--- config.mk ---
export PLATFORM = ihp-sg13g2
export DESIGN_NAME = control_sequencer
export DESIGN_NICKNAME = d
export VERILOG_FILES = /design/src/rtl/control_sequencer.sv
export SDC_FILE = /design/constraint.sdc
export NUM_CORES = 1
export LEC_CHECK = 0
export ABC_AREA = 1
export BUFFER_PORTS_ARGS = -buffer_cell sg13g2_buf_2
export CAP_MARGIN = 10
export CORE_AREA = 17 17 80 83
export DETAILED_ROUTE_END_ITERATION = 10
export DIE_AREA = 0 0 97 100
export PLACE_DENSITY = 0.66
export SLEW_MARGIN = 20
export SYNTH_ARGS = -nofsm -noshare
export SYNTH_HDL_FRONTEND = slang
export SYNTH_SLANG_ARGS = --single-unit
export TNS_END_PERCENT = 30
--- constraint.sdc ---
create_clock -name iclk -period 1.2 [get_ports iclk]
set_clock_uncertainty 0.05 [all_clocks]
set_input_delay 0.06 -clock iclk [delete_from_list [all_inputs] [get_ports iclk]]
set_output_delay 0.06 -clock iclk [all_outputs]
set_load 0.1 [all_outputs]
--- src/rtl/control_sequencer.sv ---
// control_sequencer: multi-cycle fetch/decode/execute sequencer for the 16-bit CPU.
// It issues every datapath strobe from the current state.
// A wait counter guards each memory request/acknowledge handshake.
module control_sequencer #(
   parameter int ALU_OPCODE  = 4,
   parameter int MEM_TIMEOUT = 15
) (
   input  logic                  iclk,
   input  logic                  irst_n,
   input  logic                  run,
   input  logic [ALU_OPCODE:0]   opcode,
   input  logic                  zflag,
   input  logic                  cflag,
   input  logic                  mem_ack,
   output logic                  loadIR,
   output logic                  incPC,
   output logic                  loadPC,
   output logic                  loadMAR,
   output logic                  selMAR,
   output logic                  memRD,
   output logic                  memWR,
   output logic                  loadA,
   output logic                  aluEn,
   output logic [ALU_OPCODE:0]   aluOp,
   output logic                  loadOUT,
   output logic                  halted,
   output logic                  fault,
   output logic [3:0]            state
);

   typedef enum logic [3:0] {
      S_IDLE       = 4'd0,
      S_FETCH_ADDR = 4'd1,
      S_FETCH_MEM  = 4'd2,
      S_FETCH_LOAD = 4'd3,
      S_DECODE     = 4'd4,
      S_EXEC_ADDR  = 4'd5,
      S_EXEC_MEM   = 4'd6,
      S_EXEC_WB    = 4'd7,
      S_EXEC_JUMP  = 4'd8,
      S_EXEC_OUT   = 4'd9,
      S_HALT       = 4'd10,
      S_FAULT      = 4'd11
   } state_t;

   localparam int OPW = ALU_OPCODE + 1;
   localparam logic [ALU_OPCODE:0] OP_NOP = OPW'(5'b00000);
   localparam logic [ALU_OPCODE:0] OP_LDA = OPW'(5'b00001);
   localparam logic [ALU_OPCODE:0] OP_STA = OPW'(5'b00010);
   localparam logic [ALU_OPCODE:0] OP_ADD = OPW'(5'b00011);
   localparam logic [ALU_OPCODE:0] OP_SUB = OPW'(5'b00100);
   localparam logic [ALU_OPCODE:0] OP_AND = OPW'(5'b00101);
   localparam logic [ALU_OPCODE:0] OP_OR  = OPW'(5'b00110);
   localparam logic [ALU_OPCODE:0] OP_XOR = OPW'(5'b00111);
   localparam logic [ALU_OPCODE:0] OP_JMP = OPW'(5'b01000);
   localparam logic [ALU_OPCODE:0] OP_JZ  = OPW'(5'b01001);
   localparam logic [ALU_OPCODE:0] OP_JC  = OPW'(5'b01010);
   localparam logic [ALU_OPCODE:0] OP_OUT = OPW'(5'b01011);
   localparam logic [ALU_OPCODE:0] OP_HLT = OPW'(5'b11111);

   // The memory state is abandoned on the cycle its wait count would reach this value.
   localparam logic [7:0] TIMEOUT_C = 8'(MEM_TIMEOUT);

   state_t     state_r;
   state_t     state_s;
   logic [7:0] wait_r;
   logic [7:0] wait_s;

   // State and wait counter registers; reset returns to IDLE at once.
   always_ff @(posedge iclk or negedge irst_n) begin
      if (!irst_n) begin
         state_r <= S_IDLE;
         wait_r  <= 8'd0;
      end else begin
         state_r <= state_s;
         wait_r  <= wait_s;
      end
   end

   // Next-state logic; the wait counter only runs while in a memory state.
   always_comb begin
      state_s = state_r;
      wait_s  = 8'd0;
      case (state_r)
         S_IDLE: begin
            if (run) state_s = S_FETCH_ADDR;
            else     state_s = S_IDLE;
         end
         S_FETCH_ADDR: state_s = S_FETCH_MEM;
         S_FETCH_MEM: begin
            if (mem_ack) begin
               state_s = S_FETCH_LOAD;
            end else if ((wait_r + 8'd1) == TIMEOUT_C) begin
               state_s = S_FAULT;
            end else begin
               state_s = S_FETCH_MEM;
               wait_s  = wait_r + 8'd1;
            end
         end
         S_FETCH_LOAD: state_s = S_DECODE;
         S_DECODE: begin
            case (opcode)
               OP_NOP: state_s = S_FETCH_ADDR;
               OP_HLT: state_s = S_HALT;
               OP_JMP: state_s = S_EXEC_JUMP;
               OP_JZ: begin
                  if (zflag) state_s = S_EXEC_JUMP;
                  else       state_s = S_FETCH_ADDR;
               end
               OP_JC: begin
                  if (cflag) state_s = S_EXEC_JUMP;
                  else       state_s = S_FETCH_ADDR;
               end
               OP_OUT: state_s = S_EXEC_OUT;
               OP_LDA, OP_STA, OP_ADD, OP_SUB,
               OP_AND, OP_OR, OP_XOR: state_s = S_EXEC_ADDR;
               default: state_s = S_FAULT;
            endcase
         end
         S_EXEC_ADDR: state_s = S_EXEC_MEM;
         S_EXEC_MEM: begin
            if (mem_ack) begin
               if (opcode == OP_STA) state_s = S_FETCH_ADDR;
               else                  state_s = S_EXEC_WB;
            end else if ((wait_r + 8'd1) == TIMEOUT_C) begin
               state_s = S_FAULT;
            end else begin
               state_s = S_EXEC_MEM;
               wait_s  = wait_r + 8'd1;
            end
         end
         S_EXEC_WB:   state_s = S_FETCH_ADDR;
         S_EXEC_JUMP: state_s = S_FETCH_ADDR;
         S_EXEC_OUT:  state_s = S_FETCH_ADDR;
         S_HALT:      state_s = S_HALT;
         S_FAULT:     state_s = S_FAULT;
         default:     state_s = S_FAULT;
      endcase
   end

   // Moore output decode from the state register; aluOp forwards the opcode in write-back.
   always_comb begin
      loadIR  = 1'b0;
      incPC   = 1'b0;
      loadPC  = 1'b0;
      loadMAR = 1'b0;
      selMAR  = 1'b0;
      memRD   = 1'b0;
      memWR   = 1'b0;
      loadA   = 1'b0;
      aluEn   = 1'b0;
      aluOp   = '0;
      loadOUT = 1'b0;
      halted  = 1'b0;
      fault   = 1'b0;
      case (state_r)
         S_FETCH_ADDR: loadMAR = 1'b1;
         S_FETCH_MEM:  memRD = 1'b1;
         S_FETCH_LOAD: begin
            loadIR = 1'b1;
            incPC  = 1'b1;
         end
         S_EXEC_ADDR: begin
            loadMAR = 1'b1;
            selMAR  = 1'b1;
         end
         S_EXEC_MEM: begin
            if (opcode == OP_STA) memWR = 1'b1;
            else                  memRD = 1'b1;
         end
         S_EXEC_WB: begin
            loadA = 1'b1;
            if (opcode != OP_LDA) begin
               aluEn = 1'b1;
               aluOp = opcode;
            end else begin
               aluEn = 1'b0;
               aluOp = '0;
            end
         end
         S_EXEC_JUMP: loadPC = 1'b1;
         S_EXEC_OUT:  loadOUT = 1'b1;
         S_HALT:      halted = 1'b1;
         S_FAULT:     fault = 1'b1;
         default:     loadMAR = 1'b0;
      endcase
   end

   assign state = state_r;

endmodule

--- ihp-sg13g2_excerpts/config.mk ---
# Some lines of ihp-sg13g2/config.mk
# The design's config.mk overrides what is set with ?=.
export DONT_USE_CELLS += \
sg13g2_lgcp_1 \
sg13g2_sighold \
sg13g2_slgcp_1 \
sg13g2_dfrbp_2
export IO_PLACER_V ?= Metal2
export IO_PLACER_H ?= Metal3
export CORE_MARGIN ?= 17.5
export PLACE_DENSITY ?= 0.65
export MIN_ROUTING_LAYER    ?= Metal2
export MAX_ROUTING_LAYER    ?= Metal5
--- ihp-sg13g2_excerpts/tech.lef ---
# Some lines of ihp-sg13g2/lef/sg13g2_tech.lef
LAYER Metal1
  TYPE ROUTING ;
  DIRECTION HORIZONTAL ;
  PITCH 0.42 ;
  WIDTH 0.16 ;
END Metal1
LAYER Metal2
  TYPE ROUTING ;
  DIRECTION VERTICAL ;
  PITCH 0.48 ;
  WIDTH 0.20 ;
END Metal2
LAYER Metal3
  TYPE ROUTING ;
  DIRECTION HORIZONTAL ;
  PITCH 0.42 ;
  WIDTH 0.20 ;
END Metal3
LAYER Metal4
  TYPE ROUTING ;
  DIRECTION VERTICAL ;
  PITCH 0.48 ;
  WIDTH 0.20 ;
END Metal4
LAYER Metal5
  TYPE ROUTING ;
  DIRECTION HORIZONTAL ;
  PITCH 0.42 ;
  WIDTH 0.20 ;
END Metal5
# Some lines of ihp-sg13g2/lef/sg13g2_stdcell.lef
SITE CoreSite
  CLASS CORE ;
  SIZE 0.48 BY 3.78 ;
END CoreSite
--- ihp-sg13g2_excerpts/setRC.tcl ---
# Some lines of ihp-sg13g2/setRC.tcl
# kohm/um and pF/um, for estimates until the routed wires are extracted.
set_layer_rc -layer Metal2 -resistance 2.53519E-03 -capacitance 1.69121E-04
set_layer_rc -layer Metal3 -resistance 1.54329E-03 -capacitance 1.82832E-04
set_layer_rc -layer Metal4 -resistance 6.31424E-04 -capacitance 1.66454E-04
set_layer_rc -layer Metal5 -resistance 6.84051E-04 -capacitance 8.57431E-05
set_wire_rc -signal -resistance 2.07259E-03 -capacitance 1.73072E-04
set_wire_rc -clock -resistance 2.48603E-03 -capacitance 1.44812E-04
--- ihp-sg13g2_excerpts/cells.lib ---
/* Excerpt of the cell library that the flow read, with its values unchanged. Cells: for some kinds
   of gate, the type with the most total area after synthesis of the first run. It also covers part
   of the worst setup path after synthesis of the first run. Some of that path's arcs have their
   delay table, with only the index points near the path's slews and loads. Further tables are
   examples, with their first few index points only. Everything else is left out. */
/* ihp-sg13g2/lib/sg13g2_stdcell_typ_1p20V_25C.lib */
library (sg13g2_stdcell_typ_1p20V_25C) {
  delay_model : table_lookup;
  capacitive_load_unit (1,pf);
  leakage_power_unit : "1pW";
  time_unit : "1ns";
  voltage_unit : "1V";
  nom_temperature : 25;
  nom_voltage : 1.2;
  operating_conditions (sg13g2_stdcell_typ_1p20V_25C) {
    process : 1;
    temperature : 25;
    voltage : 1.2;
  }
  lu_table_template (TIMING_DELAY_7x7ds1) {
    variable_1 : input_net_transition;
    variable_2 : total_output_net_capacitance;
  }
  power_lut_template (passive_POWER_7x1ds1) {
    variable_1 : input_transition_time;
  }
  cell (sg13g2_buf_8) {
    area : 23.5872;
    pin (X) {
      direction : "output";
      function : "A";
      max_capacitance : 2.4;
      timing () {
        related_pin : "A";
        timing_sense : positive_unate;
        timing_type : combinational;
        cell_rise (TIMING_DELAY_7x7ds1) {
          index_1 ("0.3294, 0.6408, 1.263");
          index_2 ("0.001, 0.1872");
          values ( \
            "0.153844, 0.234287", \
            "0.202884, 0.292883", \
            "0.269509, 0.377137" \
          );
        }
      }
    }
    pin (A) {
      direction : "input";
      capacitance : 0.00856578;
    }
  }
  cell (sg13g2_dfrbpq_1) {
    area : 48.9888;
    cell_leakage_power : 510.516;
    pin (Q) {
      direction : "output";
      function : "IQ";
      max_capacitance : 0.3;
      timing () {
        related_pin : "CLK";
        timing_sense : non_unate;
        timing_type : rising_edge;
        cell_rise (TIMING_DELAY_7x7ds1) {
          index_1 ("0.0186, 0.0966");
          index_2 ("0.0648, 0.108, 0.18, 0.3");
          values ( \
            "0.336742, 0.456284, 0.655461, 0.98727", \
            "0.374646, 0.494267, 0.693571, 1.02603" \
          );
        }
      }
    }
    pin (CLK) {
      direction : "input";
      capacitance : 0.00276968;
      internal_power () {
        rise_power (passive_POWER_7x1ds1) {
          index_1 ("0.0186, 0.0966, 0.174");
          values ( \
            "0.0110468, 0.0106605, 0.0106869" \
          );
        }
      }
    }
    pin (D) {
      direction : "input";
      capacitance : 0.00141962;
    }
    pin (RESET_B) {
      direction : "input";
      capacitance : 0.00508666;
    }
    ff (IQ,IQN) {
      clear : "RESET_B'";
      clocked_on : "CLK";
      next_state : "D";
    }
  }
  cell (sg13g2_inv_1) {
    area : 5.4432;
    cell_leakage_power : 63.0032;
    pin (Y) {
      direction : "output";
      function : "!(A)";
      max_capacitance : 0.3;
    }
    pin (A) {
      direction : "input";
      capacitance : 0.00286745;
    }
  }
  cell (sg13g2_inv_2) {
    area : 7.2576;
    pin (Y) {
      direction : "output";
      function : "!(A)";
      max_capacitance : 0.6;
      timing () {
        related_pin : "A";
        timing_sense : negative_unate;
        timing_type : combinational;
        cell_fall (TIMING_DELAY_7x7ds1) {
          index_1 ("0.6408, 1.263");
          index_2 ("0.001, 0.0468");
          values ( \
            "0.0687964, 0.27678", \
            "0.0883517, 0.380479" \
          );
        }
      }
    }
    pin (A) {
      direction : "input";
      capacitance : 0.00567488;
    }
  }
  cell (sg13g2_nand2_1) {
    area : 7.2576;
    cell_leakage_power : 81.2456;
    pin (Y) {
      direction : "output";
      function : "!(A*B)";
      max_capacitance : 0.3;
      timing () {
        related_pin : "A";
        timing_sense : negative_unate;
        timing_type : combinational;
        cell_fall (TIMING_DELAY_7x7ds1) {
          index_1 ("0.0186, 0.0966");
          index_2 ("0.001, 0.0234, 0.039");
          values ( \
            "0.0301493, 0.124142, 0.187883", \
            "0.0529312, 0.165599, 0.230177" \
          );
        }
      }
    }
    pin (A) {
      direction : "input";
      capacitance : 0.00288593;
    }
    pin (B) {
      direction : "input";
      capacitance : 0.00297812;
    }
  }
  cell (sg13g2_nor2_1) {
    area : 7.2576;
    pin (Y) {
      direction : "output";
      function : "!(A+B)";
      max_capacitance : 0.3;
      timing () {
        related_pin : "A";
        timing_sense : negative_unate;
        timing_type : combinational;
        cell_rise (TIMING_DELAY_7x7ds1) {
          index_1 ("0.0186, 0.0966, 0.174");
          index_2 ("0.0648, 0.108");
          values ( \
            "0.410879, 0.65908", \
            "0.442904, 0.691418", \
            "0.471306, 0.720053" \
          );
        }
      }
    }
    pin (A) {
      direction : "input";
      capacitance : 0.00304068;
    }
    pin (B) {
      direction : "input";
      capacitance : 0.00291906;
    }
  }
  cell (sg13g2_nor3_1) {
    area : 9.072;
    cell_leakage_power : 95.0841;
    pin (Y) {
      direction : "output";
      function : "!(A+B+C)";
      max_capacitance : 0.3;
      timing () {
        related_pin : "B";
        timing_sense : negative_unate;
        timing_type : combinational;
        cell_rise (TIMING_DELAY_7x7ds1) {
          index_1 ("0.0966, 0.174");
          index_2 ("0.039, 0.0648, 0.108");
          values ( \
            "0.436026, 0.66196, 1.03993", \
            "0.462346, 0.688677, 1.06671" \
          );
        }
      }
    }
    pin (A) {
      direction : "input";
      capacitance : 0.00301098;
    }
    pin (B) {
      direction : "input";
      capacitance : 0.00302226;
    }
    pin (C) {
      direction : "input";
      capacitance : 0.00289876;
    }
  }
  cell (sg13g2_o21ai_1) {
    area : 9.072;
    cell_leakage_power : 126.64;
    pin (Y) {
      direction : "output";
      function : "!((A1+A2)*B1)";
      max_capacitance : 0.3;
    }
    pin (A1) {
      direction : "input";
      capacitance : 0.00337155;
    }
    pin (A2) {
      direction : "input";
      capacitance : 0.0033406;
    }
    pin (B1) {
      direction : "input";
      capacitance : 0.00320963;
    }
  }
}
* Word level (Yosys, flattened, before mapping)
Cells that the tools add are included.
** Storage, ports and cells
- Word-level logic and storage cells :: 63
- Flip-flop bits (word level) :: 12
- Input bits :: 11
** Cells by class
- Reduce and logical (&&, ||, !) cells :: 6
- Add/subtract/negate cells :: 1
- Mux-type cells :: 29
- Equality and inequality tests :: 25
** Operators by type and width (count)
- case mux 4 bit (9 select lines) :: 1
- case mux 4 bit (7 select lines) :: 1
- 2-to-1 mux 4 bit :: 6
- 2-to-1 mux 8 bit :: 3
- equality test 5 x 3 -> 1 bit (second input constant) :: 4
- equality test 5 x 4 -> 1 bit (second input constant) :: 4
- equality test 4 x 3 -> 1 bit (second input constant) :: 4
- equality test 4 bit (second input constant) :: 4
- 2-to-1 mux 1 bit :: 14
- equality test 5 x 2 -> 1 bit (second input constant) :: 2
- 2-to-1 mux 5 bit :: 2
- adder 8 x 1 -> 8 bit (second input constant) :: 1
- equality test 4 x 2 -> 1 bit (second input constant) :: 2
- equality test 8 x 4 -> 1 bit (second input constant) :: 1
- OR reduction 7 bit :: 1
- equality test 5 x 1 -> 1 bit (second input constant) :: 1
- equality test 5 bit (second input constant) :: 1
- zero test 5 bit :: 1
- != test 5 x 1 -> 1 bit (second input constant) :: 1
- equality test 4 x 1 -> 1 bit (second input constant) :: 1
- zero test 4 bit :: 1
- OR reduction 2 bit :: 2
- 2-to-1 mux 3 bit :: 1
- OR reduction 3 bit :: 1
- case mux 1 bit (2 select lines) :: 1

* Longest topological paths before layout
Gate-level depths: netlist of the first run.
- Depth in word-level cells :: 5
- Mapped depth :: 9
- Depth with buffers taken out :: 9

* Least setup slack after synthesis of the first run
Ideal clock, no wire load.
- Path type :: flip-flop to output port
- Start point :: register state_r[1] (netlist: state[1])
- End point :: output port aluOp[0]
- Path slack :: -1.493 ns
- Required time :: 1.090 ns
- Arrival :: 2.583 ns
- Cell stages (with the launch flop) :: 6
- Cells stage by stage :: dfrbpq_1 > buf_8 > nand2_1 > nor2_1 > inv_2 > nor3_1
** On the way
- Longest elaborated chain between the ends :: 2
** Ends and longest elaborated chain
- from (decl) :: RTL line 64 : state_t state_r;
- from (signal assigned) :: RTL line 75 : state_r <= state_s;
- equality test 4 x 3 -> 1 bit :: RTL line 156 : case (state_r)
- 2-to-1 mux 5 bit :: RTL line 156
- to (decl) :: RTL line 24 : output logic [ALU_OPCODE:0] aluOp,
Every way passes these cells.

* Worst setup path in the final report of the first run
- Start point :: register state_r[2] (netlist: state[2])
- End point :: output port loadPC
** On the way
- Longest elaborated chain between the ends :: 2
** Ends and longest elaborated chain
- equality test 4 bit :: RTL line 156
- 2-to-1 mux 1 bit :: RTL line 156
- to (decl) :: RTL line 17 : output logic loadPC,
Every way passes these cells.

* Cells and area after synthesis of the first run, for the excerpt's cell types
** Cells by type
- dfrbpq_1 :: count 12, total area 587.9 um^2
- nor3_1 :: count 22, total area 199.6 um^2
- nor2_1 :: count 18, total area 130.6 um^2
- nand2_1 :: count 15, total area 108.9 um^2
- inv_1 :: count 16, total area 87.1 um^2
- o21ai_1 :: count 5, total area 45.4 um^2
- buf_8 :: count 1, total area 23.6 um^2
- inv_2 :: count 2, total area 14.5 um^2
- other types (14) :: count 33, total area 357.4 um^2
- total :: count 124, total area 1554.9 um^2

* Worst setup path after synthesis of the first run, arc by arc
Ideal clock, no wire load.
** Launch
- Path type :: flip-flop to output port
- Clock arrival at the launching flip-flop :: 0.0000 ns
** Arcs
- dfrbpq_1 :: pins CLK to Q, edge in and out rise to rise, input transition 0.0000 ns, fanout 2, load 0.1087 pF, cell delay 0.4492 ns, arrival at the output 0.4492 ns
- buf_8 :: pins A to X, edge in and out rise to rise, input transition 0.4451 ns, fanout 9, load 0.0300 pF, cell delay 0.1851 ns, arrival at the output 0.6343 ns
- nand2_1 :: pins A to Y, edge in and out rise to fall, input transition 0.0466 ns, fanout 4, load 0.0120 pF, cell delay 0.0878 ns, arrival at the output 0.7221 ns
- nor2_1 :: pins A to Y, edge in and out fall to rise, input transition 0.1405 ns, fanout 2, load 0.1058 pF, cell delay 0.6948 ns, arrival at the output 1.4170 ns
- inv_2 :: pins A to Y, edge in and out rise to fall, input transition 0.8692 ns, fanout 7, load 0.0204 pF, cell delay 0.1771 ns, arrival at the output 1.5941 ns
- nor3_1 :: pins B to Y, edge in and out fall to rise, input transition 0.1528 ns, fanout 1, load 0.1000 pF, cell delay 0.9894 ns, arrival at the output 2.5834 ns
** End of the path
- Arrival :: 2.5834 ns
- Required time :: 1.0900 ns
- Path slack :: -1.4934 ns

==> key figures, run 1 <==
Run status
  • Run status: complete, no violations

Global routing
  • Antenna violations before repair: 0
  • Grt ovf: 0
  • Metal3 track demand over resource in global routing: 0.0805
  • Number of global-route vias before repair: between 900 and 1k
  • Most congested layer reported by global routing: Metal2
  • GRT Util Overall: 0.0493
  • Metal2 track utilization from global routing: 0.123
  • Largest net degree at the start of global routing: 9
  • Global-route wire length before repair: 5290 um
  • GR Layer Usage Metal4: 0

Timing
  • Maximum operating frequency: a little under 0.9 GHz
  • Transition at the pin with the smallest max-transition slack: about 0.26 ns
  • Hold Slack: 0.0421 ns
  • Final Slew Violations: 0
  • Final setup violation count: 0
  • Final critical-path required period: ~1.1 ns
  • Number of max-fanout violations in the final report: 0
  • Slew Limit Headroom: 0.896
  • Unrepaired setup endpoints after global routing: yes
  • Number of endpoints with negative hold slack in the final report: 0
  • Share of the clock period used by the worst path: 0.932
  • Final TNS setup: 0 ns
  • Minimum setup slack in the final design: roughly 0.08 ns

Die
  • Top-level I/O count: 32
  • Area of the core: about 3800 um^2
  • Std cell rows: 16
  • Die outline height: about 100 um
  • Tap Cells: 0
  • Initial Util: 0.412
  • Chip width: 97 um
  • Die area: between 9000 and 10000 um^2

Setup path
  • Startpoint Class: register
  • Crit Reg-Reg Endpoint: state[0]
  • CP endpoint kind: primary output
  • Largest fanout on the critical path: 8
  • Startpoint of the most critical register-to-register path: wait_r[2]
  • Flop-to-flop setup slack: 0.15 ns
  • Depth of the most critical reg-to-reg path: 8
  • Arrival time at the worst endpoint: 1.01 ns
  • Critical Setup Path Class: reg2out
  • Required time worst endpoint: 1.09 ns

Clock tree
  • Clock latency reported for the late side of the worst-skew pair: between 0.15 and 0.2 ns
  • Clock transition at the register clock pins on the worst setup and hold paths after CTS: roughly 0.07 ns
  • Number of clock sinks: 12
  • Depth of the CTS H-tree: 1
  • Total CTS buffers: 3
  • Bufs on Longest Clock Path: 2
  • Number of hold buffers added after CTS: 0
  • Clock Tree Root: buf_2
  • Clock tree from TritonCTS: done

Final layout
  • Ant diodes: 0
  • Number of nets at the end of the flow: roughly 170
  • Post-Layout Cell Count: roughly 160
  • Syn-to-layout area delta: 25.3%
  • Share of layout cells above drive strength 1: 0.390

Placement
  • Gp weighted congestion: around 0.53
  • Number of port buffers: 31
  • Detailed-placement wirelength estimate: around 2700 um
  • Pre-CTS setup slack: between 0.1 and 0.15 ns
  • # placed instances: around 160

Yosys
  • Number of synthesized register bits: 12
  • Synth unique cells: 22
  • Cell types with the largest area share after synthesis: dfrbpq_1 (38%), nor3_1 (13%), nor2_1 (8.4%)
  • Post-Synthesis Cell Area: 1550 um^2
  • Most frequently used flop master after synthesis: dfrbpq_1
  • Gate count after technology mapping: about 120
  • Cell taking the most area after synthesis: dfrbpq_1
  • Proportion of synthesized chip area in sequential cells: 0.378
  • Post-synth top area share: 0.378
  • Mean cell area of the mapped netlist: between 10 and 15 um^2
  • Synthesized net count: roughly 140
  • Yosys Warn Count: 1

Pwr
  • Share of total power in the clock network: 0.200
  • Power per Cell Area: around 360 nW/um^2
  • Internal Power: roughly 0.60 mW
  • Logic gate share of total power: 0.052
  • Leakage power summed over all cells: roughly 120 nW
  • Relative contribution of sequential cells to total power: 0.748
  • Switching power of the nets: around 0.1 mW
  • Maximum ir drop on the vdd rail: approximately 2.9 mV
  • Switching power as a share of total power: 0.146

Drt
  • DRT Wirelength: between 3000 and 4000 um
  • Routed vias: 877
  • Post-route DRC violation count: 0
  • Pre-Repair DR Iteration Count: 4
  • Average detailed-routed wire length per instance: between 20 and 25 um
  • Vias per inst: 5.52
  • Antenna Nets Post-Route: 0
  • First DRT Iteration DRCs: 39

Run
  • Max-cap viol count: 0

Worst hold path
  • Class of the tightest hold or removal check: in2async
==> synth_stat cells (all sizes together), types with 2 or more instances <==
library cell / instances
a21oi: 3
buf: 2
dfrbpq: 12
inv: 18
nand2: 19
nand2b: 2
nand3: 9
nand3b: 2
nor2: 20
nor2b: 3
nor3: 25
o21ai: 5
==> registers in the layout (all words and copies together), names as in the netlist <==
name,flops
wait_r,8
state,4
==> area by class of cell <==
class	instances	area, um^2
timing repair buffer	33	321
multi-input combinational	92	893
clock buffer	4	34.5
inverter	18	105
fill	226	1830
sequential	12	595
==> timing repair <==
action	in CTS	in global routing
gates resized for setup	0	5
setup buffers	0	0
endpoints found under the setup margin	0	7
==> per-stage QoR <==
| step | utilization | instance area, um^2 | power, mW |
|---|---|---|---|
| 4_1_cts | 0.509 | 1920 | 0.701 |
| 6_report | 0.516 | 1950 | 0.697 |
| 5_1_grt | 0.516 | 1950 | 0.721 |
| 2_1_floorplan | - | 1620 | 0.546 |
| 3_5_place_dp | 0.500 | 1890 | 0.568 |
| 3_3_place_gp | 0.500 | 1890 | 0.568 |
==> worst max-delay path by stage <==
stage | from | to
floorplan | state[1] | aluOp[0]
global placement | state[3] | state[0]
detailed placement | state[3] | state[0]
CTS | state[3] | aluOp[0]
global route | state[3] | aluOp[4]
finish | state[2] | loadPC
==> layout by cell type, fill, tap and decap left out, types with 6 or more instances in the layout <==
cell type	count
nand2_2	6
nor3_2	7
nor2_2	8
dfrbpq_1	8
buf_2	31
nand3_1	9
nor3_1	18
nor2_1	12
inv_1	16
nand2_1	13
==> worst max-delay path: stages, from the launching register on <==
cell and delay, ns:
dfrbpq_2 0.25, inv_1 0.12, nand2_1 0.13, nor3_1 0.11
buf_2 0.24
==> cells by family after synthesis <==
| group | count (synthesis) | share of synthesized area |
|---|---|---|
| AOI/OAI and AO/OA | 9 | 0.0560 |
| xor gates and xnor gates | 1 | 0.00933 |
| buffers and inverters | 20 | 0.0852 |
| DFF | 12 | 0.378 |
| and+or+nand+nor | 82 | 0.471 |
==> power groups by stage <==
stage               Clock [mW]  Combinational [mW]  Sequential, mW
detailed placement           0              0.0363           0.532
floorplan                    0              0.0134           0.532
finish                   0.139              0.0364           0.522
global route             0.162              0.0402           0.519
CTS                      0.143              0.0365           0.521
global placement             0              0.0356           0.532
==> routing by layer <==
layer	routed length, um	up-vias
Metal1	-	486
Metal2	1820	382
Metal3	1430	9
Metal4	26	0
Metal5	0	-
(Power assumes the default switching activity.)
==> inputs of run 2 (changes only) <==
==> constraint.sdc (replaced) <==
create_clock -name iclk -period 1.2 [get_ports iclk]
set_clock_uncertainty 0.05 [all_clocks]
set_input_delay 0.12 -clock iclk [delete_from_list [all_inputs] [get_ports iclk]]
set_output_delay 0.12 -clock iclk [all_outputs]
set_load 0.1 [all_outputs]
==> run 2 against run 1 <==
Effect of this change: combinational power rose by 4%; fmax fell by 4.1%; core utilization rose by 2.7 points; critical endpoint is now loadOUT; wire length rose by 7.9%; clock power rose by 3%; global-route usage rose by 0.26 points; first-iteration DRC count rose by 67%; worst setup slack got worse by 0.048 ns; worst hold slack improved by 0.070 ns.
==> key figures, run 2 (synthesis results as in run 1) <==
Placement
  • Gp weighted congestion: 0.541 (+2.7%)
  • # placed instances: 155 (unchanged)
  • Detailed-placement wirelength estimate: 2910 um (+6.4%)
  • Pre-CTS setup slack: 0.107 ns (-0.0384 ns)
  • Number of port buffers: 31 (unchanged)
  • Placement Cell Area: 1890 um^2 (unchanged)

Timing
  • Slew Limit Headroom: 0.911 (+0.0148)
  • Number of endpoints with negative hold slack in the final report: 0 (unchanged)
  • Hold Slack: 0.112 ns (+0.0700 ns)
  • Maximum operating frequency: 0.857 GHz (-4.1%)
  • Final Slew Violations: 0 (unchanged)
  • Final critical-path required period: 1.17 ns (+0.0480 ns)
  • Share of the clock period used by the worst path: 0.972 (+0.0400)
  • Final TNS setup: 0 ns (unchanged)
  • Number of max-fanout violations in the final report: 0 (unchanged)
  • Final setup violation count: 0 (unchanged)
  • Minimum setup slack in the final design: 0.0330 ns (-0.0480 ns)
  • Unrepaired setup endpoints after global routing: yes
  • Transition at the pin with the smallest max-transition slack: 0.223 ns (-0.0371 ns)

Die
  • Std cell rows: 16 (unchanged)
  • Area of the core: 3770 um^2 (unchanged)
  • Die outline height: 100 um (unchanged)
  • Top-level I/O count: 32 (unchanged)
  • Initial Util: 0.412 (unchanged)
  • Die area: 9700 um^2 (unchanged)
  • Chip width: 97 um (unchanged)
  • Tap Cells: 0 (unchanged)

Drt
  • Post-route DRC violation count: 0 (unchanged)
  • Average detailed-routed wire length per instance: 22.0 um (+6.5%)
  • Pre-Repair DR Iteration Count: 4 (unchanged)
  • DRT Wirelength: 3540 um (+7.9%)
  • Length of routed Metal3 wiring: 1480 um (+3.3%)
  • First DRT Iteration DRCs: 65 (+67%)
  • Metal2 wire length: 1960 um (+8.0%)
  • Routed vias: 921 (+5.0%)
  • WL Metal4: 91 um (+250%)
  • Antenna Nets Post-Route: 0 (unchanged)
  • Vias per inst: 5.72 (+3.7%)

Final layout
  • Number of nets at the end of the flow: 173 (+1.2%)
  • Most frequent cells in the layout: buf_2 (22), nor3_1 (18), inv_1 (15)
  • Leading cell type in the layout, fill and taps excluded: buf_2
  • Share of layout cells above drive strength 1: 0.391 (+0.00137)
  • Syn-to-layout area delta: 31.9%
  • Final design utilization: 0.543 (+0.0269)
  • Register name with the most flops: wait_r
  • Flip-flop count of the largest register after layout: 8 (unchanged)
  • Post-Layout Cell Count: 161 (+1.3%)
  • Final design instance area without fill: 2050 um^2 (+5.2%)
  • Filler instances: 220 (-2.7%)
  • Ant diodes: 0 (unchanged)

Pwr
  • Internal Power: 0.595 mW (about the same)
  • Share of total power in the clock network: 0.203 (+0.003)
  • Logic gate share of total power: 0.054 (+0.002)
  • Leakage power summed over all cells: 119 nW (-2.7%)
  • Switching power as a share of total power: 0.152 (+0.00642)
  • Final Total Pwr: 0.702 mW (+0.76%)
  • Relative contribution of sequential cells to total power: 0.743 (-0.005)
  • Maximum ir drop on the vdd rail: 2.13 mV (-25%)
  • Switching power of the nets: 0.107 mW (+5.2%)
  • Power per Cell Area: 343 nW/um^2 (-4.2%)

Setup path
  • Startpoint of the most critical register-to-register path: wait_r[2]
  • Flop-to-flop setup slack: 0.12 ns (-0.03 ns)
  • Arrival time at the worst endpoint: 1.00 ns (about the same)
  • CP endpoint kind: primary output
  • Required time worst endpoint: 1.03 ns (-0.06 ns)
  • Worst path max stage delay: 0.24 ns (about the same)
  • Top delay family on crit path: simple AND/OR/NAND/NOR gates
  • Largest fanout on the critical path: 8 (unchanged)
  • Critical Setup Path Class: reg2out
  • Startpoint of the most critical setup path: state[2]
  • Crit Reg-Reg Endpoint: state[0]
  • Depth of the most critical reg-to-reg path: 8 (unchanged)
  • Critical path's slowest cell: dfrbpq_2
  • Startpoint Class: register
  • Critical Path Stages: 4 (unchanged)
  • Crit path capture: loadOUT
  • Buf/Inv on CP: 2 (unchanged)
  • Critical path cell sequence: inv_1 -> nand2_1 -> nor3_1 -> buf_8

Clock tree
  • Number of hold buffers added after CTS: 0 (unchanged)
  • Clock latency reported for the late side of the worst-skew pair: 0.17 ns (about the same)
  • Clock tree from TritonCTS: done
  • Clock transition at the register clock pins on the worst setup and hold paths after CTS: 0.07 ns (about the same)
  • Number of clock sinks: 12 (unchanged)
  • Clock Tree Root: buf_2
  • Bufs on Longest Clock Path: 2 (unchanged)
  • Total CTS buffers: 3 (unchanged)
  • Depth of the CTS H-tree: 1 (unchanged)

Run
  • Max-cap viol count: 0 (unchanged)

Global routing
  • Number of global-route vias before repair: 955 (+2.8%)
  • Grt ovf: 0 (unchanged)
  • GRT Util Overall: 0.0518 (+0.00256)
  • Largest net degree at the start of global routing: 9 (unchanged)
  • Global-route wire length before repair: 5490 um (+3.8%)
  • Antenna violations before repair: 0 (unchanged)

Worst hold path
  • Class of the tightest hold or removal check: in2reg

Run status
  • Run status: complete, no violations
[run 2: cell types whose count changed in the layout (fill, tap and decap cells not counted)]
| cell | delta |
|---|---|
| buf_4 | +5 |
| inv_2 | +1 |
| buf_8 | +4 |
| buf_2 | -9 |
| buf_1 | +2 |
| inv_1 | -1 |
[run 2: worst min-delay path, stage by stage]
cell and delay (ns):
buf_2 0.07, nor2_2 0.05, o21ai_1 0.04, nor2b_1 0.03
[run 2: layout make-up]
type	instances	area [um^2]	share of cell area
clock buffer	4	34.5	0.0168
inverter	18	107	0.0522
multi-input combinational	92	893	0.435
sequential	12	595	0.290
timing repair buffer	35	421	0.205
[run 2: how the worst min path moves through the flow]
| stage | cells after the start | slack (ns) | endpoint | start |
|---|---|---|---|---|
| 5_1_grt | 1 | 0.12 | wait_r[0] | irst_n |
| 4_1_cts | 4 | 0.11 | wait_r[6] | mem_ack |
| 6_report | 4 | 0.11 | wait_r[6] | mem_ack |
| 3_5_place_dp | 1 | 0.23 | wait_r[0] | wait_r[0] |
| 2_1_floorplan | 0 | 0.17 | wait_r[0] | irst_n |
| 3_3_place_gp | 1 | 0.23 | wait_r[0] | wait_r[0] |
[run 2: power by group through the flow]
stage	sequential (mW)	clock [mW]	combinational, mW
2_1_floorplan	0.532	0	0.0134
3_3_place_gp	0.532	0	0.0354
3_5_place_dp	0.532	0	0.0377
4_1_cts	0.521	0.146	0.0376
5_1_grt	0.519	0.165	0.0421
6_report	0.521	0.143	0.0379
[run 2: what timing repair did]
| action | CTS | global route |
|---|---|---|
| endpoints found under the setup margin | 6 | 10 |
| setup buffers | 0 | 2 |
| gates resized for setup | 8 | 11 |
| cloned | 0 | 0 |
| pin swaps | 1 | 2 |
[run 2: layer usage]
metal,up-vias,global-route usage,share of wire
Metal1,488,-,-
Metal2,410,0.140,0.55
Metal3,23,0.0752,0.42
Metal4,0,0.00213,0.026
Metal5,-,0,0
==> inputs of run 3 (changes only) <==
--- a/config.mk
+++ b/config.mk
@@ -11,6 +11,7 @@
 export CORE_AREA = 17 17 80 83
 export DETAILED_ROUTE_END_ITERATION = 10
 export DIE_AREA = 0 0 97 100
+export GPL_TIMING_DRIVEN = 0
 export PLACE_DENSITY = 0.66
 export SLEW_MARGIN = 20
 export SYNTH_ARGS = -nofsm -noshare
==> run 3 against run 2 <==
Effect of this change: fmax is 3.8% higher; die area stayed put; cell area is 4.2% higher; wire length is 0.99% lower; sequential cell count stayed put; sequential share of layout area is 1.2 points lower; count of clock-buffer cells in the layout stayed put; worst setup slack better by 0.042 ns; clock power is 3% lower; non-clock buffer count is 10 higher; global-route usage is 0.056 points higher; first-iteration DRC count stayed put; critical path type unchanged; largest cell class unchanged.
==> key figures, run 3 (synthesis results as in run 1) <==
Run status
  • Run status: complete, no violations

Timing
  • Number of endpoints with negative hold slack in the final report: 0 (unchanged)
  • Number of max-fanout violations in the final report: 0 (unchanged)
  • Share of the clock period used by the worst path: 0.937 (-0.0354)
  • Final Slew Violations: 0 (unchanged)
  • Final TNS setup: 0 ns (unchanged)
  • Unrepaired setup endpoints after global routing: yes
  • Transition at the pin with the smallest max-transition slack: 0.238 ns (+0.0157 ns)
  • Final critical-path required period: 1.12 ns (-0.0425 ns)
  • Maximum operating frequency: 0.889 GHz (+3.8%)
  • Slew Limit Headroom: 0.905 (-0.00625)
  • Final setup violation count: 0 (unchanged)

Die
  • Chip width: 97 um (unchanged)
  • Area of the core: 3770 um^2 (unchanged)
  • Tap Cells: 0 (unchanged)
  • Die area: 9700 um^2 (unchanged)
  • Die outline height: 100 um (unchanged)
  • Initial Util: 0.412 (unchanged)
  • Top-level I/O count: 32 (unchanged)
  • Std cell rows: 16 (unchanged)

Clock tree
  • Clock latency reported for the late side of the worst-skew pair: 0.17 ns (about the same)
  • Clock transition at the register clock pins on the worst setup and hold paths after CTS: 0.07 ns (about the same)
  • Clock Tree Root: buf_2
  • Total CTS buffers: 3 (unchanged)
  • Bufs on Longest Clock Path: 2 (unchanged)
  • Number of clock sinks: 12 (unchanged)
  • Clock tree from TritonCTS: done
  • Number of hold buffers added after CTS: 0 (unchanged)
  • Depth of the CTS H-tree: 1 (unchanged)

Placement
  • Placement Cell Area: 1920 um^2 (+2.0%)
  • Number of port buffers: 31 (unchanged)
  • # placed instances: 158 (+1.9%)
  • Detailed-placement wirelength estimate: 2790 um (-4.1%)
  • Gp weighted congestion: 0.526 (-2.7%)

Drt
  • Routed vias: 960 (+4.2%)
  • First DRT Iteration DRCs: 65 (unchanged)
  • WL Metal4: 52 um (-43%)
  • Metal2 wire length: 1960 um (-0.25%)
  • DRT Wirelength: 3500 um (-0.99%)
  • Post-route DRC violation count: 0 (unchanged)
  • Length of routed Metal3 wiring: 1490 um (+0.61%)
  • Pre-Repair DR Iteration Count: 4 (unchanged)
  • Vias per inst: 5.61 (-1.9%)
  • Antenna Nets Post-Route: 0 (unchanged)
  • Average detailed-routed wire length per instance: 20.5 um (-6.8%)

Setup path
  • Startpoint Class: register
  • Critical Setup Path Class: reg2out
  • Critical path's slowest cell: dfrbpq_2
  • CP endpoint kind: primary output
  • Top delay family on crit path: buffers and inverters
  • Arrival time at the worst endpoint: 0.95 ns (-0.05 ns)
  • Worst path max stage delay: 0.24 ns (about the same)
  • Critical path cell sequence: inv_1 -> nand2_2 -> nor3_1 -> buf_4
  • Required time worst endpoint: 1.03 ns (about the same)
  • Largest fanout on the critical path: 8 (unchanged)
  • Buf/Inv on CP: 2 (unchanged)

Pwr
  • Maximum ir drop on the vdd rail: 4.33 mV (+100%)
  • Internal Power: 0.596 mW (+0.13%)
  • Switching power as a share of total power: 0.147 (-0.00574)
  • Logic gate share of total power: 0.055 (about the same)
  • Power per Cell Area: 327 nW/um^2 (-4.6%)
  • Leakage power summed over all cells: 116 nW (-2.5%)
  • Switching power of the nets: 0.102 mW (-4.3%)
  • Final Total Pwr: 0.698 mW (-0.54%)
  • Share of total power in the clock network: 0.198 (-0.005)
  • Relative contribution of sequential cells to total power: 0.747 (+0.004)

Final layout
  • Final design instance area without fill: 2140 um^2 (+4.2%)
  • Most frequent cells in the layout: buf_2 (23), nor3_1 (17), inv_1 (14), buf_1 (14)
  • Share of layout cells above drive strength 1: 0.392 (+0.000509)
  • Flip-flop count of the largest register after layout: 8 (unchanged)
  • Leading cell type in the layout, fill and taps excluded: buf_2
  • Register name with the most flops: wait_r
  • Ant diodes: 0 (unchanged)
  • Post-Layout Cell Count: 171 (+6.2%)
  • Number of nets at the end of the flow: 183 (+5.8%)
  • Syn-to-layout area delta: 37.5%

Run
  • Max-cap viol count: 0 (unchanged)

Worst hold path
  • Class of the tightest hold or removal check: in2reg

Global routing
  • GRT Util Overall: 0.0524 (+0.000557)
  • Grt ovf: 0 (unchanged)
  • Number of global-route vias before repair: 916 (-4.1%)
  • Largest net degree at the start of global routing: 9 (unchanged)
  • Antenna violations before repair: 0 (unchanged)
  • Global-route wire length before repair: 5520 um (+0.40%)
run 3: cell types whose count changed in the layout (fill, tap and decap cells not counted):
cell,delta
buf_1,+9
buf_2,+1
inv_1,-1
inv_2,+1
nand2_1,-1
nand2_2,+1
nor3_1,-1
nor3_2,+1
run 3: through the flow:
stage                     utilization  hold slack, ns  worst slack [ns]
final                           0.566           0.125            0.0755
after global routing            0.566          0.0998           -0.0301
after CTS                       0.544           0.111           0.00723
after detailed placement        0.510           0.236          -0.00277
after global placement          0.504           0.233             0.108
after floorplan                     -           0.167            -0.551
run 3: power by group through the flow:
stage	combinational (mW)	clock [mW]	sequential, mW
after floorplan	0.0134	0	0.532
after global placement	0.0347	0	0.532
final	0.0382	0.138	0.522
after detailed placement	0.0381	0	0.532
after global routing	0.0427	0.169	0.519
after CTS	0.0383	0.146	0.521
run 3: repair_timing:
item	4_1_cts	5_1_grt
setup buffers	2	8
pin swaps	2	2
gates resized for setup	14	9
setup endpoints to repair	14	14
run 3: final cells by class:
class	count	area, um^2
Fill cell	214	1640
Multi-Input combinational cell	92	904
Sequential cell	12	595
Timing Repair Buffer	44	488
Inverter	18	109
Clock buffer	4	34.5
Buffer	1	7.26
run 3: path summary, 6_finish.rpt:
| check | startpoint | to | slack, ns | cells after the start |
|---|---|---|---|---|
| hold / removal | mem_ack | wait_r[6] | 0.12 | 4 |
| setup / recovery | state[2] | loadPC | 0.08 | 4 |
| min in group asynchronous | irst_n | state[2] | 0.24 | 2 |
| setup reg to reg | wait_r[2] | state[0] | 0.14 | 8 |
| hold reg to reg | wait_r[0] | wait_r[0] | 0.26 | 1 |
| max in group asynchronous | irst_n | wait_r[6] | 0.74 | 2 |
run 3: per-layer routing:
| metal | global-route usage | share of wire | vias up |
|---|---|---|---|
| Metal1 | - | - | 510 |
| Metal2 | 0.139 | 0.56 | 430 |
| Metal4 | 0 | 0.015 | 0 |
| Metal5 | 0 | 0 | - |
| Metal3 | 0.0798 | 0.43 | 20 |
run 3: worst min-delay path: stages:
cell	delay [ns]
buf_2	0.06
nor2_2	0.05
o21ai_1	0.04
nor2b_1	0.03
